==> src/rtl/reflet_timer_pkg.sv <==
// Shared definitions for the reflet timer bank: channel modes and the channel ceiling.
// Optional prescaler is selected with the REFLET_TIMER_PRESCALER_EN macro in the top.
package reflet_timer_pkg;

  typedef enum logic {
    MODE_PERIODIC = 1'b0,
    MODE_ONESHOT  = 1'b1
  } mode_e;

  localparam int MAX_CHANNELS = 16;

endpackage

==> src/rtl/reflet_timer_channel.sv <==
// One timer channel: counter with >= limit compare, registered wrap pulse and one-shot done flag.
module reflet_timer_channel
  import reflet_timer_pkg::*;
#(
  parameter int size = 32
) (
  input  logic            clk,
  input  logic            reset,
  input  logic            tick_i,
  input  logic            enable_i,
  input  logic            oneshot_i,
  input  logic            restart_i,
  input  logic [size-1:0] max_i,
  output logic            out_o,
  output logic            done_o,
  output logic [size-1:0] count_o
);

  localparam logic [size-1:0] One = size'(1);

  logic [size-1:0] count_q, count_d;
  logic            out_q, out_d;
  logic            done_q, done_d;
  logic            advance;
  logic            atLimit;
  mode_e           mode;

  assign mode    = mode_e'(oneshot_i);
  // A zero limit freezes the channel; it also keeps max-1 from underflowing into the compare.
  assign advance = tick_i & enable_i & ~done_q & (max_i != '0);
  assign atLimit = count_q >= (max_i - One);

  always_comb begin
    count_d = count_q;
    out_d   = 1'b0;
    done_d  = done_q;
    if (restart_i) begin
      count_d = '0;
      done_d  = 1'b0;
    end else if (advance) begin
      if (atLimit) begin
        count_d = '0;
        out_d   = 1'b1;
        if (mode == MODE_ONESHOT) done_d = 1'b1;
      end else begin
        count_d = count_q + One;
      end
    end
  end

  always_ff @(posedge clk or negedge reset) begin
    if (!reset) begin
      count_q <= '0;
      out_q   <= 1'b0;
      done_q  <= 1'b0;
    end else begin
      count_q <= count_d;
      out_q   <= out_d;
      done_q  <= done_d;
    end
  end

  assign out_o   = out_q;
  assign done_o  = done_q;
  assign count_o = count_q;

endmodule

==> src/rtl/reflet_timer_bank.sv <==
// Bank of independent timer channels sharing one tick.
// Define REFLET_TIMER_PRESCALER_EN to add the prescale port and shared tick divider.
module reflet_timer_bank
  import reflet_timer_pkg::*;
#(
  parameter int size          = 32,
  parameter int channels      = 4,
  parameter int prescale_size = 8
) (
  input  logic                     clk,
  input  logic                     reset,
  input  logic [channels-1:0]      enable,
  input  logic [channels-1:0]      oneshot,
  input  logic [channels-1:0]      restart,
  input  logic [channels*size-1:0] max,
`ifdef REFLET_TIMER_PRESCALER_EN
  input  logic [prescale_size-1:0] prescale,
`endif
  output logic [channels-1:0]      out,
  output logic [channels-1:0]      done,
  output logic [channels*size-1:0] count
);

  localparam int NumChannels = (channels < MAX_CHANNELS) ? channels : MAX_CHANNELS;

  logic tick;

`ifdef REFLET_TIMER_PRESCALER_EN
  logic [prescale_size-1:0] div_q, div_d;

  // Free-running divider; the >= compare lets a lowered prescale wrap promptly.
  assign tick  = div_q >= prescale;
  assign div_d = tick ? '0 : div_q + prescale_size'(1);

  always_ff @(posedge clk or negedge reset) begin
    if (!reset) div_q <= '0;
    else        div_q <= div_d;
  end
`else
  assign tick = 1'b1;
`endif

  for (genvar i = 0; i < NumChannels; i++) begin : g_channel
    reflet_timer_channel #(
      .size(size)
    ) u_channel (
      .clk      (clk),
      .reset    (reset),
      .tick_i   (tick),
      .enable_i (enable[i]),
      .oneshot_i(oneshot[i]),
      .restart_i(restart[i]),
      .max_i    (max[i*size +: size]),
      .out_o    (out[i]),
      .done_o   (done[i]),
      .count_o  (count[i*size +: size])
    );
  end

endmodule
==> config.mk <==
export PLATFORM = asap7
export DESIGN_NAME = reflet_timer_bank
export DESIGN_NICKNAME = d
export VERILOG_FILES = /design/src/rtl/reflet_timer_pkg.sv /design/src/rtl/reflet_timer_channel.sv /design/src/rtl/reflet_timer_bank.sv
export SDC_FILE = /design/constraint.sdc
export NUM_CORES = 1
export LEC_CHECK = 0
export BUFFER_PORTS_ARGS = -buffer_cell BUFx2_ASAP7_75t_R
export CAP_MARGIN = 20
export CORE_AREA = 3 3 30.4 30.6
export CORNER = BC
export CTS_BUF_LIST = BUFx2_ASAP7_75t_R
export DETAILED_ROUTE_END_ITERATION = 6
export DIE_AREA = 0 0 33.4 33.6
export PLACE_DENSITY = 0.5
export SLEW_MARGIN = 20
export SYNTH_ARGS = -nofsm -noshare
export SYNTH_HDL_FRONTEND = slang
export SYNTH_HIERARCHICAL = 1
export SYNTH_MINIMUM_KEEP_SIZE = 0
export SYNTH_SLANG_ARGS = --single-unit
==> constraint.sdc <==
# times in ps, capacitances in fF
create_clock -name clk -period 1029 [get_ports clk]
set_input_delay 154.35 -clock clk [delete_from_list [all_inputs] [get_ports clk]]
set_output_delay 154.35 -clock clk [all_outputs]
set_load 1 [all_outputs]
Yosys cells after proc, flatten, opt, wreduce, memory -nomap -nowiden
Cells that the tools add are included.

$add $sub $neg: 8. $lt $le $gt $ge: 4. Mux-type cells: 40. Bitwise logic cells: 12. Reductions and logical operators: 20.

Operators with widths (number): two-way mux 32 bit (12); adder 32 x 1 -> 32 bit (second input constant) (4); >= comparator 32 bit (4); nonzero test 32 bit (4); subtractor 32 x 1 -> 32 bit (second input constant) (4); two-way mux 1 bit (28); nonzero test 2 bit (12); AND reduction 3 bit (4); bitwise AND 1 bit (8); inverter 1 bit (4).

Register bits: 136. Input bits: 142. Output and inout bits: 136.

Depth between registers and ports, before layout
Gate-level depths: netlist of run 1.

Depth after elaboration: 5. Gate-level depth with buffers: 13. Gate-level depth less buffers: 9.

By module
Netlist of run 1, hierarchy kept.

Modules (own cells, without submodules): reflet_timer_channel (times used 4, cells each 436, area each 55.681 µm²); reflet_timer_bank (times used 1, cells each 1, area each 0.044 µm²).

Worst setup path after synthesis of run 1
No wires, ideal clock.

Path type: input port to flip-flop. Start point: input max[6]. End point: register g_channel[0].u_channel.count_q[21]. Arrival time: 439.6 ps. Path slack: 574.7 ps. Cell stages on the path: 12. Path buffers: 3. Cell sequence: BUFx3 > OR4x1 > OR3x1 > BUFx3 > OR3x1 > XOR2x2 > XNOR2x2 > OA211x2 > OA211x2 > AOI211x1 > BUFx6f > OA211x2.

Longest elaborated chain between the ends: 5.

Ends and longest elaborated chain: from (decl) (RTL line reflet_timer_bank.sv:15) `input logic [channels*size-1:0] max,`; subtractor 32 x 1 -> 32 bit (RTL line reflet_timer_channel.sv:31) `assign atLimit = count_q >= (max_i - One);`; >= comparator 32 bit (RTL line reflet_timer_channel.sv:31); two-way mux 32 bit (RTL line reflet_timer_channel.sv:41) `if (atLimit) begin`; two-way mux 32 bit (RTL line reflet_timer_channel.sv:40) `end else if (advance) begin`; two-way mux 32 bit (RTL line reflet_timer_channel.sv:37) `if (restart_i) begin`; to (signal assigned) (RTL line reflet_timer_channel.sv:57) `count_q <= count_d;`; to (decl) (RTL line reflet_timer_channel.sv:21) `logic [size-1:0] count_q, count_d;`.

Several ways; a longest one is shown, not always the timed one. The select of a mux whose other input is x is not followed. A chain may end at the register's enable or synchronous reset.

Final worst setup path of run 1
Start point: input max[2]. End point: register g_channel[0].u_channel.count_q[9].

The elaborated chain is that of the path after synthesis.

==> results of run 1 <==
-- logic make-up (layout without fill, tap and decap cells) --
logic type	Yosys count	after routing	share of synthesized area, %
simple gates	628	628	27.8
compound gates	472	472	27.3
buf+inv	316	539	8.33
xor+xnor	172	172	12.4
flops	136	136	23.1
fa+ha+maj	16	16	0.942
other cells	5	140	0.0982
-- path summary, 6_finish.rpt --
check / from / to / slack [ps] / cells after the start
min reg2reg: g_channel[2].u_channel/done_o / g_channel[2].u_channel/done_o / 55 / 2
max in group asynchronous: reset / g_channel[2].u_channel/count_o[21] / 809 / 2
max reg2reg: g_channel[0].u_channel/count_o[1] / g_channel[0].u_channel/count_o[9] / 675 / 11
min: g_channel[2].u_channel/done_o / g_channel[2].u_channel/done_o / 55 / 2
min in group asynchronous: reset / g_channel[0].u_channel/count_o[19] / 79 / 1
max: max[2] / g_channel[0].u_channel/count_o[9] / 528 / 12
-- worst max-delay path, stage by stage --
cell	delay, ps
BUFx2	17
OR5x1	62
OR3x1	52
OR3x1	45
NAND3x1	22
AND4x1	24
AND4x2	27
AND3x4	21
AOI211x1	51
BUFx6f	33
BUFx6f	18
OA211x2	25
-- cell usage in the layout, fill, tap and decap left out, types with 52 or more instances in the layout --
cell and count:
BUFx2 293, AO21x1 56, OA21x2 80, NOR2x1 52, AND2x2 52, OR2x2 60, OAI21x1 72, AND3x1 80
XNOR2x2 160, OR3x1 148, OA211x2 124, DFFASRHQNx1 136, TIEHIx1 140, INVx1 220
-- power by group through the flow --
stage	combinational, W	sequential (W)	clock, W
2_1_floorplan	0.0000756	0.000116	0
5_1_grt	0.000110	0.000114	0.000131
6_report	0.000104	0.000113	0.000121
3_5_place_dp	0.000104	0.000117	0
3_3_place_gp	0.000104	0.000117	0
4_1_cts	0.000105	0.000113	0.000125
-- through the flow --
stage / area [um^2] / hold slack [ps] / total power, W
final: 251 / 54.7 / 0.000338
after floorplan: 229 / 54.4 / 0.000192
after global placement: 248 / 53.7 / 0.000221
after CTS: 251 / 54.9 / 0.000343
after detailed placement: 249 / 54.0 / 0.000221
after global routing: 251 / 57.0 / 0.000355
-- state kept, by name, summed over array words and instances (netlist names) --
| register | cells |
|---|---|
| g_channel.u_channel/done_o | 4 |
| g_channel.u_channel/count_o | 128 |
| g_channel.u_channel/out_o | 4 |
-- layout make-up --
type                    instances  area [um^2]  area share [%]
inverters                     220         9.62            3.83
flip-flops and latches        136         51.6            20.5
repair buffers                287         21.5            8.58
clock inverters                15         1.27           0.505
well taps                     253         7.38            2.94
clock buffers                  17         1.24           0.493
tie cells                     140         6.12            2.44
multi-input cells            1288          152            60.7
-- per-layer routing --
metal | vias to the layer above | share of wire [%] | track usage (%)
M1 | 6883 | - | -
M2 | 10200 | 39 | 14.8
M3 | 864 | 46 | 12.9
M4 | 195 | 10 | 2.99
M5 | 2 | 4.1 | 1.98
M6 | 0 | 0 | 0
M7 | - | 0 | 0
==> run_results.csv, run 1 <==
group,metric,value,unit
layout,drive_above_1_share,45.2,%
drt,drt-total-wl,6430,um
drt,first_pass_iters,5,
clock_tree,cts_num_sinks,136,
drt,wl_per_cell,2.73,um
sta,drv_slew,0,
sta,fin_skew,6.60,ps
clock_tree,clk_latency,71,ps
placement,place_hpwl,5180,um
yosys,postSynthAreaPerCell,0.128,um^2
drt,drt_iter0_drc,399,
drt,routed_via_density,7.71,
sta,fin_crit_sh,48.7,%
drt,ant_nets,0,
floorplanning,std_cell_rows,101,
yosys,ys.flop_type,"DFFASRHQNx1",
placement,io_buffers,277,
sta,final-hold-violation-count,0,
power,pwr-share-clk,35.6,%
clock_tree,cts-resized-gates,0,
power,p_sw_share,43.9,%
sta,final-setup-viol-count,0,
global_routing,grt_max_degree,85,
global_routing,grt_pass1_wl,9490,um
drt,drt-m2-wl,2540,um
yosys,yosys.cell_count.top_type,"INVx1",
setup_path,critPathLaunchType,"primary input",
floorplanning,start_util,29.9,%
placement,post-place-ws,465,ps
clock_tree,htreeDepth,4,
run_status,status,"complete, no violations",
flow_run,drv_cap,0,
yosys,seq_area_frac_synth,23.1,%
floorplanning,die_h,33.6,um
drt,drc,0,
drt,route.m3.wl,2980,um
global_routing,grt_util_all_layers,6.67,%
placement,routabilityCongestion,0.536,
yosys,ys_seq_elements,136,
yosys,synth_area,223,um^2
yosys,synth.distinct_cells,45,
yosys,synth-warning-count,36,
power,leakage,145,nW
global_routing,overflow,0,
yosys,yosysTopAreaCell,"DFFASRHQNx1",
power,p_sw,0.000149,W
sta,fmax,2.00,GHz
power,pwr-share-comb,30.9,%
clock_tree,cts_tree,"done",
sta,maxSlewHeadroom,34.3,%
power,vdd_drop_max,0.000591,V
setup_path,worstPathRequired,1091,ps
global_routing,grt_pass1_vias,16400,
sta,rsz0062_at_grt,"false",
layout,nFillCells,3701,
sta,setup_ws,528,ps
yosys,synthArstFlopShare,100,%
power,p_seq_share,33.5,%
sta,fin_setup_tns,0,ps
drt,num_vias,18200,
setup_path,end_kind,"flop",
yosys,synth_top_cell_area_share,23.1,%
sta,fin_crit,501,ps
floorplanning,core-area,745,um^2
clock_tree,cts_setup_buffers,0,
layout,final_nets,2232,
layout,final_cells,2356,
drt,wl_m4,646,um
setup_path,cp_max_fo,12,
clock_tree,hold_buffers,0,
setup_path,critPathKind,"in -> reg",
setup_path,crit_arrival,563,ps
sta,worst_pin_slew,210,ps
clock_tree,clkTransAtPathRegs,32,ps
yosys,synth.area.top_cells,"DFFASRHQNx1 23%, XNOR2x2 12%, OA211x2 6.5%, OR3x1 5.8%, INVx1 4.3%",
clock_tree,cts_root_buffer,"BUFx2",
power,power.internal,0.000190,W
layout,syn_to_final_growth,12.8,%
clock_tree,cts.path.max_buffers,2,
layout,utilization,33.7,%
clock_tree,cts-buffers-inserted,17,
floorplanning,die_w,33.4,um
layout,antenna_cells,0,
floorplanning,ios,278,
yosys,syn_inst,1745,
yosys,synth_common_cells,"220 x INVx1, 160 x XNOR2x2, 148 x OR3x1, 136 x DFFASRHQNx1, 124 x OA211x2",
floorplanning,die-area,1120,um^2
worst_hold_path,hold_path_class,"reg -> reg",
placement,dp.cells,2324,
power,p_per_area,1350,nW/um^2
(Power assumes the default switching activity.)
==> run 2, diff against run 1 <==
- PLACE_DENSITY: 0.5 -> 0.52
- clock period: 1029 -> 405 ps (I/O delays scaled with it)
==> run_results.csv, run 2 (synthesis results as in run 1) <==
group,metric,value,unit
floorplanning,die_h,33.6,um
floorplanning,ios,278,
drt,routed_via_density,7.72,
layout,antenna_cells,0,
setup_path,reg2reg_from,"g_channel[2].u_channel/count_o[1]",
sta,fin_setup_tns,0,ps
floorplanning,die-area,1120,um^2
drt,drt_iter0_drc,566,
clock_tree,cts_num_sinks,136,
drt,wl_m4,636,um
placement,io_buffers,277,
clock_tree,clk_latency,73,ps
layout,syn_to_final_growth,14.5,%
global_routing,grt_pass1_vias,16700,
setup_path,path_cells,"BUFx2, OR5x1, OR3x1, OR3x1, XOR2x2, XNOR2x2, OA211x2, OA211x2, AOI211x1, BUFx6f, OA211x2",
sta,final-hold-violation-count,0,
drt,drc,0,
power,leakage,148,nW
global_routing,grt_pass1_wl,9800,um
drt,drt-m2-wl,2570,um
run_status,status,"complete, no violations",
setup_path,cp_slowest_stage_delay,51,ps
layout,utilization,34.2,%
setup_path,cp_common_cell,"OA211x2",
clock_tree,cts-resized-gates,0,
global_routing,grt_max_degree,55,
sta,drv_slew,0,
layout,final_nets,2272,
floorplanning,start_util,29.9,%
clock_tree,cts_setup_buffers,0,
setup_path,slowest_stage,"OR5x1",
clock_tree,clkTransAtPathRegs,32,ps
worst_hold_path,hold_path_class,"in -> reg",
sta,worst_pin_slew,218,ps
drt,drt-total-wl,6590,um
flow_run,drv_cap,0,
sta,fin_crit,339,ps
power,p_per_area,3500,nW/um^2
layout,mostFrequentLayoutCells,"305 x BUFx2, 220 x INVx1, 160 x XNOR2x2",
layout,final_cell_area,255,um^2
setup_path,critPathLaunchType,"primary input",
sta,fmax,2.95,GHz
setup_path,crit_start,"max[66]",
setup_path,critPathKind,"in -> reg",
placement,routabilityCongestion,0.561,
sta,fin_crit_sh,83.8,%
layout,largest_reg_flops,128,
drt,wl_per_cell,2.75,um
drt,num_vias,18500,
layout,nFillCells,3699,
global_routing,overflow,0,
layout,drive_above_1_share,46.2,%
clock_tree,htreeDepth,4,
clock_tree,hold_buffers,8,
placement,place_hpwl,5350,um
clock_tree,cts-buffers-inserted,17,
clock_tree,cts_tree,"done",
setup_path,cp_max_fo,33,
drt,route.m3.wl,3100,um
drt,ant_nets,0,
sta,final-setup-viol-count,0,
layout,layout_commonest_cell,"BUFx2",
sta,fin_skew,9.01,ps
clock_tree,cts.path.max_buffers,2,
drt,first_pass_iters,4,
setup_path,worstPathRequired,459,ps
setup_path,end_kind,"flop",
sta,maxSlewHeadroom,31.7,%
setup_path,r2r_slack,108,ps
floorplanning,die_w,33.4,um
floorplanning,std_cell_rows,101,
power,vdd_drop_max,0.00154,V
sta,rsz0062_at_grt,"false",
placement,placed_cell_area,251,um^2
clock_tree,cts_root_buffer,"BUFx2",
worst_hold_path,hp-start,"oneshot[0]",
setup_path,crit_arrival,394,ps
global_routing,grt_util_all_layers,6.90,%
floorplanning,core-area,745,um^2
==> run 2: cell count changes in the layout (fill, tap and decap cells not counted), sizes merged <==
cell,previous run,this run
CKINVDC,0,2
INV,235,233
BUF,304,344
==> run 2: final timing paths <==
| kind | end | cells past startpoint |
|---|---|---|
| hold / removal | g_channel[0].u_channel/done_o | 3 |
| min in group asynchronous | g_channel[0].u_channel/count_o[18] | 4 |
| hold reg to reg | g_channel[1].u_channel/done_o | 2 |
| setup reg to reg | g_channel[2].u_channel/count_o[5] | 10 |
| max in group asynchronous | g_channel[2].u_channel/count_o[1] | 5 |
| setup / recovery | g_channel[2].u_channel/count_o[2] | 11 |
==> run 2: routing by layer <==
metal | global-route usage (%) | vias up
M7 | 0 | -
M5 | 2.10 | 4
M4 | 3.11 | 179
M1 | - | 6963
M6 | 0 | 2
M3 | 13.4 | 887
M2 | 15.1 | 10500
==> run 2: metrics by stage <==
step | std cells | power, W | setup WS (ps) | hold WS, ps
after global placement | 2352 | 0.000568 | 2.13 | 53.9
final | 2396 | 0.000892 | 65.6 | 13.3
after global routing | 2396 | 0.000934 | 73.0 | 0.359
after detailed placement | 2352 | 0.000571 | 2.02 | 54.6
after floorplan | 1880 | 0.000488 | 44.3 | 43.8
after CTS | 2392 | 0.000901 | 81.7 | 1.50
==> run 2: power by group <==
| group | internal, W | leakage (nW) | switching, W |
|---|---|---|---|
| logic | 0.000127 | 133 | 0.000149 |
| registers | 0.000280 | 13.6 | 0.00000771 |
| clock network | 0.0000878 | 1.85 | 0.000240 |
==> run 2: final cells by class <==
class,instances,area (um^2),share of cell area (%)
Sequential cell,136,51.6,20.2
Tap cell,253,7.38,2.89
Multi-Input combinational cell,1288,152,59.8
Timing Repair Buffer,327,24.8,9.73
Clock inverter,15,1.85,0.726
Clock buffer,17,1.24,0.486
Inverter,220,9.62,3.77
Tie cell,140,6.12,2.40
==> run 2: worst max-delay path: cells and delay by family <==
family                    cells  cell delay (ps)
and+or+nand+nor               3              132
xor gates and xnor gates      2               55
AOI/OAI and AO/OA             4               91
buffers and inverters         2               39
==> run 3, diff against run 2 <==
- PLACE_DENSITY: 0.52 -> 0.5
- clock period: 405 -> 345 ps (I/O delays scaled with it)
==> run_results.csv, run 3 (synthesis results as in run 1) <==
group,metric,value,unit
setup_path,end_kind,"flop",
clock_tree,cts-resized-gates,0,
sta,maxSlewHeadroom,75.4,%
drt,num_vias,19500,
layout,nFillCells,3799,
clock_tree,cts.path.max_buffers,2,
power,leakage,179,nW
setup_path,path_cells,"BUFx2, OR5x1, BUFx3, OR4x2, OR3x1, OR3x1, AO21x1, AND4x2, OA211x2, AOI211x1, BUFx6f, OA211x2",
power,p_sw_share,41.8,%
layout,multi_input_area,152,um^2
run_status,status,"complete, no violations",
global_routing,grt_pass1_wl,10000,um
clock_tree,htreeDepth,4,
setup_path,slowest_stage,"OR4x2",
setup_path,cp_max_fo,25,
placement,place_hpwl,5530,um
sta,final-hold-violation-count,0,
global_routing,grt_util_all_layers,7.02,%
layout,seqCellArea,51.6,um^2
sta,whs,12.7,ps
power,total_power,0.00105,W
clock_tree,cts_root_buffer,"BUFx2",
clock_tree,cts-buffers-inserted,17,
layout,mostFrequentLayoutCells,"311 x BUFx2, 296 x BUFx3, 220 x INVx1",
placement,placed_cell_area,276,um^2
setup_path,cp_slowest_stage_delay,42,ps
layout,layout_commonest_cell,"BUFx2",
drt,drc,0,
setup_path,critPathLaunchType,"primary input",
floorplanning,std_cell_rows,101,
layout,largest_reg_flops,128,
sta,drv_slew,0,
sta,fmax,3.16,GHz
setup_path,crit_arrival,368,ps
layout,antenna_cells,0,
placement,routabilityCongestion,0.560,
drt,ant_nets,0,
power,power.internal,0.000610,W
placement,post-place-ws,-28.9,ps
global_routing,grt_pass1_vias,17900,
flow_run,drv_cap,0,
drt,drt-total-wl,6720,um
floorplanning,die-area,1120,um^2
drt,wl_per_cell,2.51,um
layout,final_nets,2556,
sta,fin_crit_sh,91.7,%
power,p_sw,0.000438,W
setup_path,cp_top_family,"simple AND/OR/NAND/NOR gates",
power,pwr-share-clk,31.6,%
clock_tree,clk_latency,69,ps
drt,drt_iter0_drc,411,
layout,final_cells,2680,
sta,final-setup-viol-count,0,
global_routing,grt_max_degree,63,
placement,dp.cells,2628,
setup_path,worstPathRequired,397,ps
setup_path,critPathKind,"in -> reg",
sta,worst_pin_slew,78.8,ps
power,pwr-share-comb,36.2,%
sta,fin_skew,5.82,ps
clock_tree,cts_num_sinks,136,
power,p_seq_share,32.2,%
floorplanning,start_util,29.9,%
layout,syn_to_final_growth,25.8,%
layout,drive_above_1_share,52.5,%
power,vdd_drop_max,0.00185,V
floorplanning,die_h,33.6,um
clock_tree,clkTransAtPathRegs,27,ps
layout,final_cell_area,280,um^2
floorplanning,ios,278,
floorplanning,core-area,745,um^2
sta,fin_crit,316,ps
floorplanning,die_w,33.4,um
drt,routed_via_density,7.26,
worst_hold_path,hold_path_class,"in -> reg",
sta,rsz0062_at_grt,"false",
global_routing,overflow,0,
drt,first_pass_iters,4,
sta,setup_ws,28.8,ps
power,p_per_area,3740,nW/um^2
placement,io_buffers,277,
clock_tree,cts_tree,"done",
setup_path,path_buf_inv,3,
-- run 3: cell types whose count changed in the layout (fill, tap and decap cells not counted), moves of 2 or more --
cell     change
BUFx3      +264
BUFx6f      +12
INVx5        -8
BUFx2        +6
INVx2        +4
INVx3        +4
BUFx16f      +2
INVx4        +2
-- run 3: repair_timing --
item	4_1_cts	5_1_grt
setup buffers	0	0
hold buffers	14	4
endpoints found under the hold margin	14	13
-- run 3: metrics by stage --
step	utilization [%]	TNS (ps)
after detailed placement	37.0	-2841
after CTS	37.5	0
after global placement	37.0	-2692
after floorplan	-	-154
final	37.6	0
after global routing	37.6	0
-- run 3: per-layer routing --
metal / wire [um] / global-route usage, %
M6: 0 / 0
M5: 244 / 1.92
M7: 0 / 0
M2: 2700 / 15.6
M3: 3170 / 13.9
M4: 600 / 2.69
-- run 3: final cells by class --
class	count	area share (%)
Tie cell	140	2.19
Multi-Input combinational cell	1288	54.4
Clock inverter	15	0.380
Clock buffer	17	0.442
Tap cell	253	2.63
Inverter	220	3.43
Sequential cell	136	18.4
Timing Repair Buffer	611	18.1
-- run 3: path summary, 6_finish.rpt --
kind                       cells past startpoint                               from  slack [ps]                                 end
max                                           12                           max[100]          29   g_channel[3].u_channel/count_o[8]
min                                            4                         restart[0]          13        g_channel[0].u_channel/out_o
max reg2reg                                   11  g_channel[3].u_channel/count_o[1]          34        g_channel[3].u_channel/out_o
min reg2reg                                    2      g_channel[2].u_channel/done_o          55       g_channel[2].u_channel/done_o
max in group asynchronous                      7                              reset         211  g_channel[2].u_channel/count_o[14]
min in group asynchronous                      5                              reset          20  g_channel[0].u_channel/count_o[19]
-- run 3: worst reg2reg max path: cells and delay by family, from the launching register on --
kind | cells | stage delay [ps]
compound gates | 6 | 121
flops | 1 | 64
buf+inv | 2 | 55
simple gates | 2 | 37
fa+ha+maj | 1 | 20
-- run 3: power groups by stage --
stage / Clock, W / Sequential, W / Combinational (W)
2_1_floorplan: 0 / 0.000347 / 0.000227
6_report: 0.000331 / 0.000338 / 0.000379
4_1_cts: 0.000342 / 0.000338 / 0.000376
3_5_place_dp: 0 / 0.000349 / 0.000371
3_3_place_gp: 0 / 0.000349 / 0.000369
5_1_grt: 0.000362 / 0.000339 / 0.000397
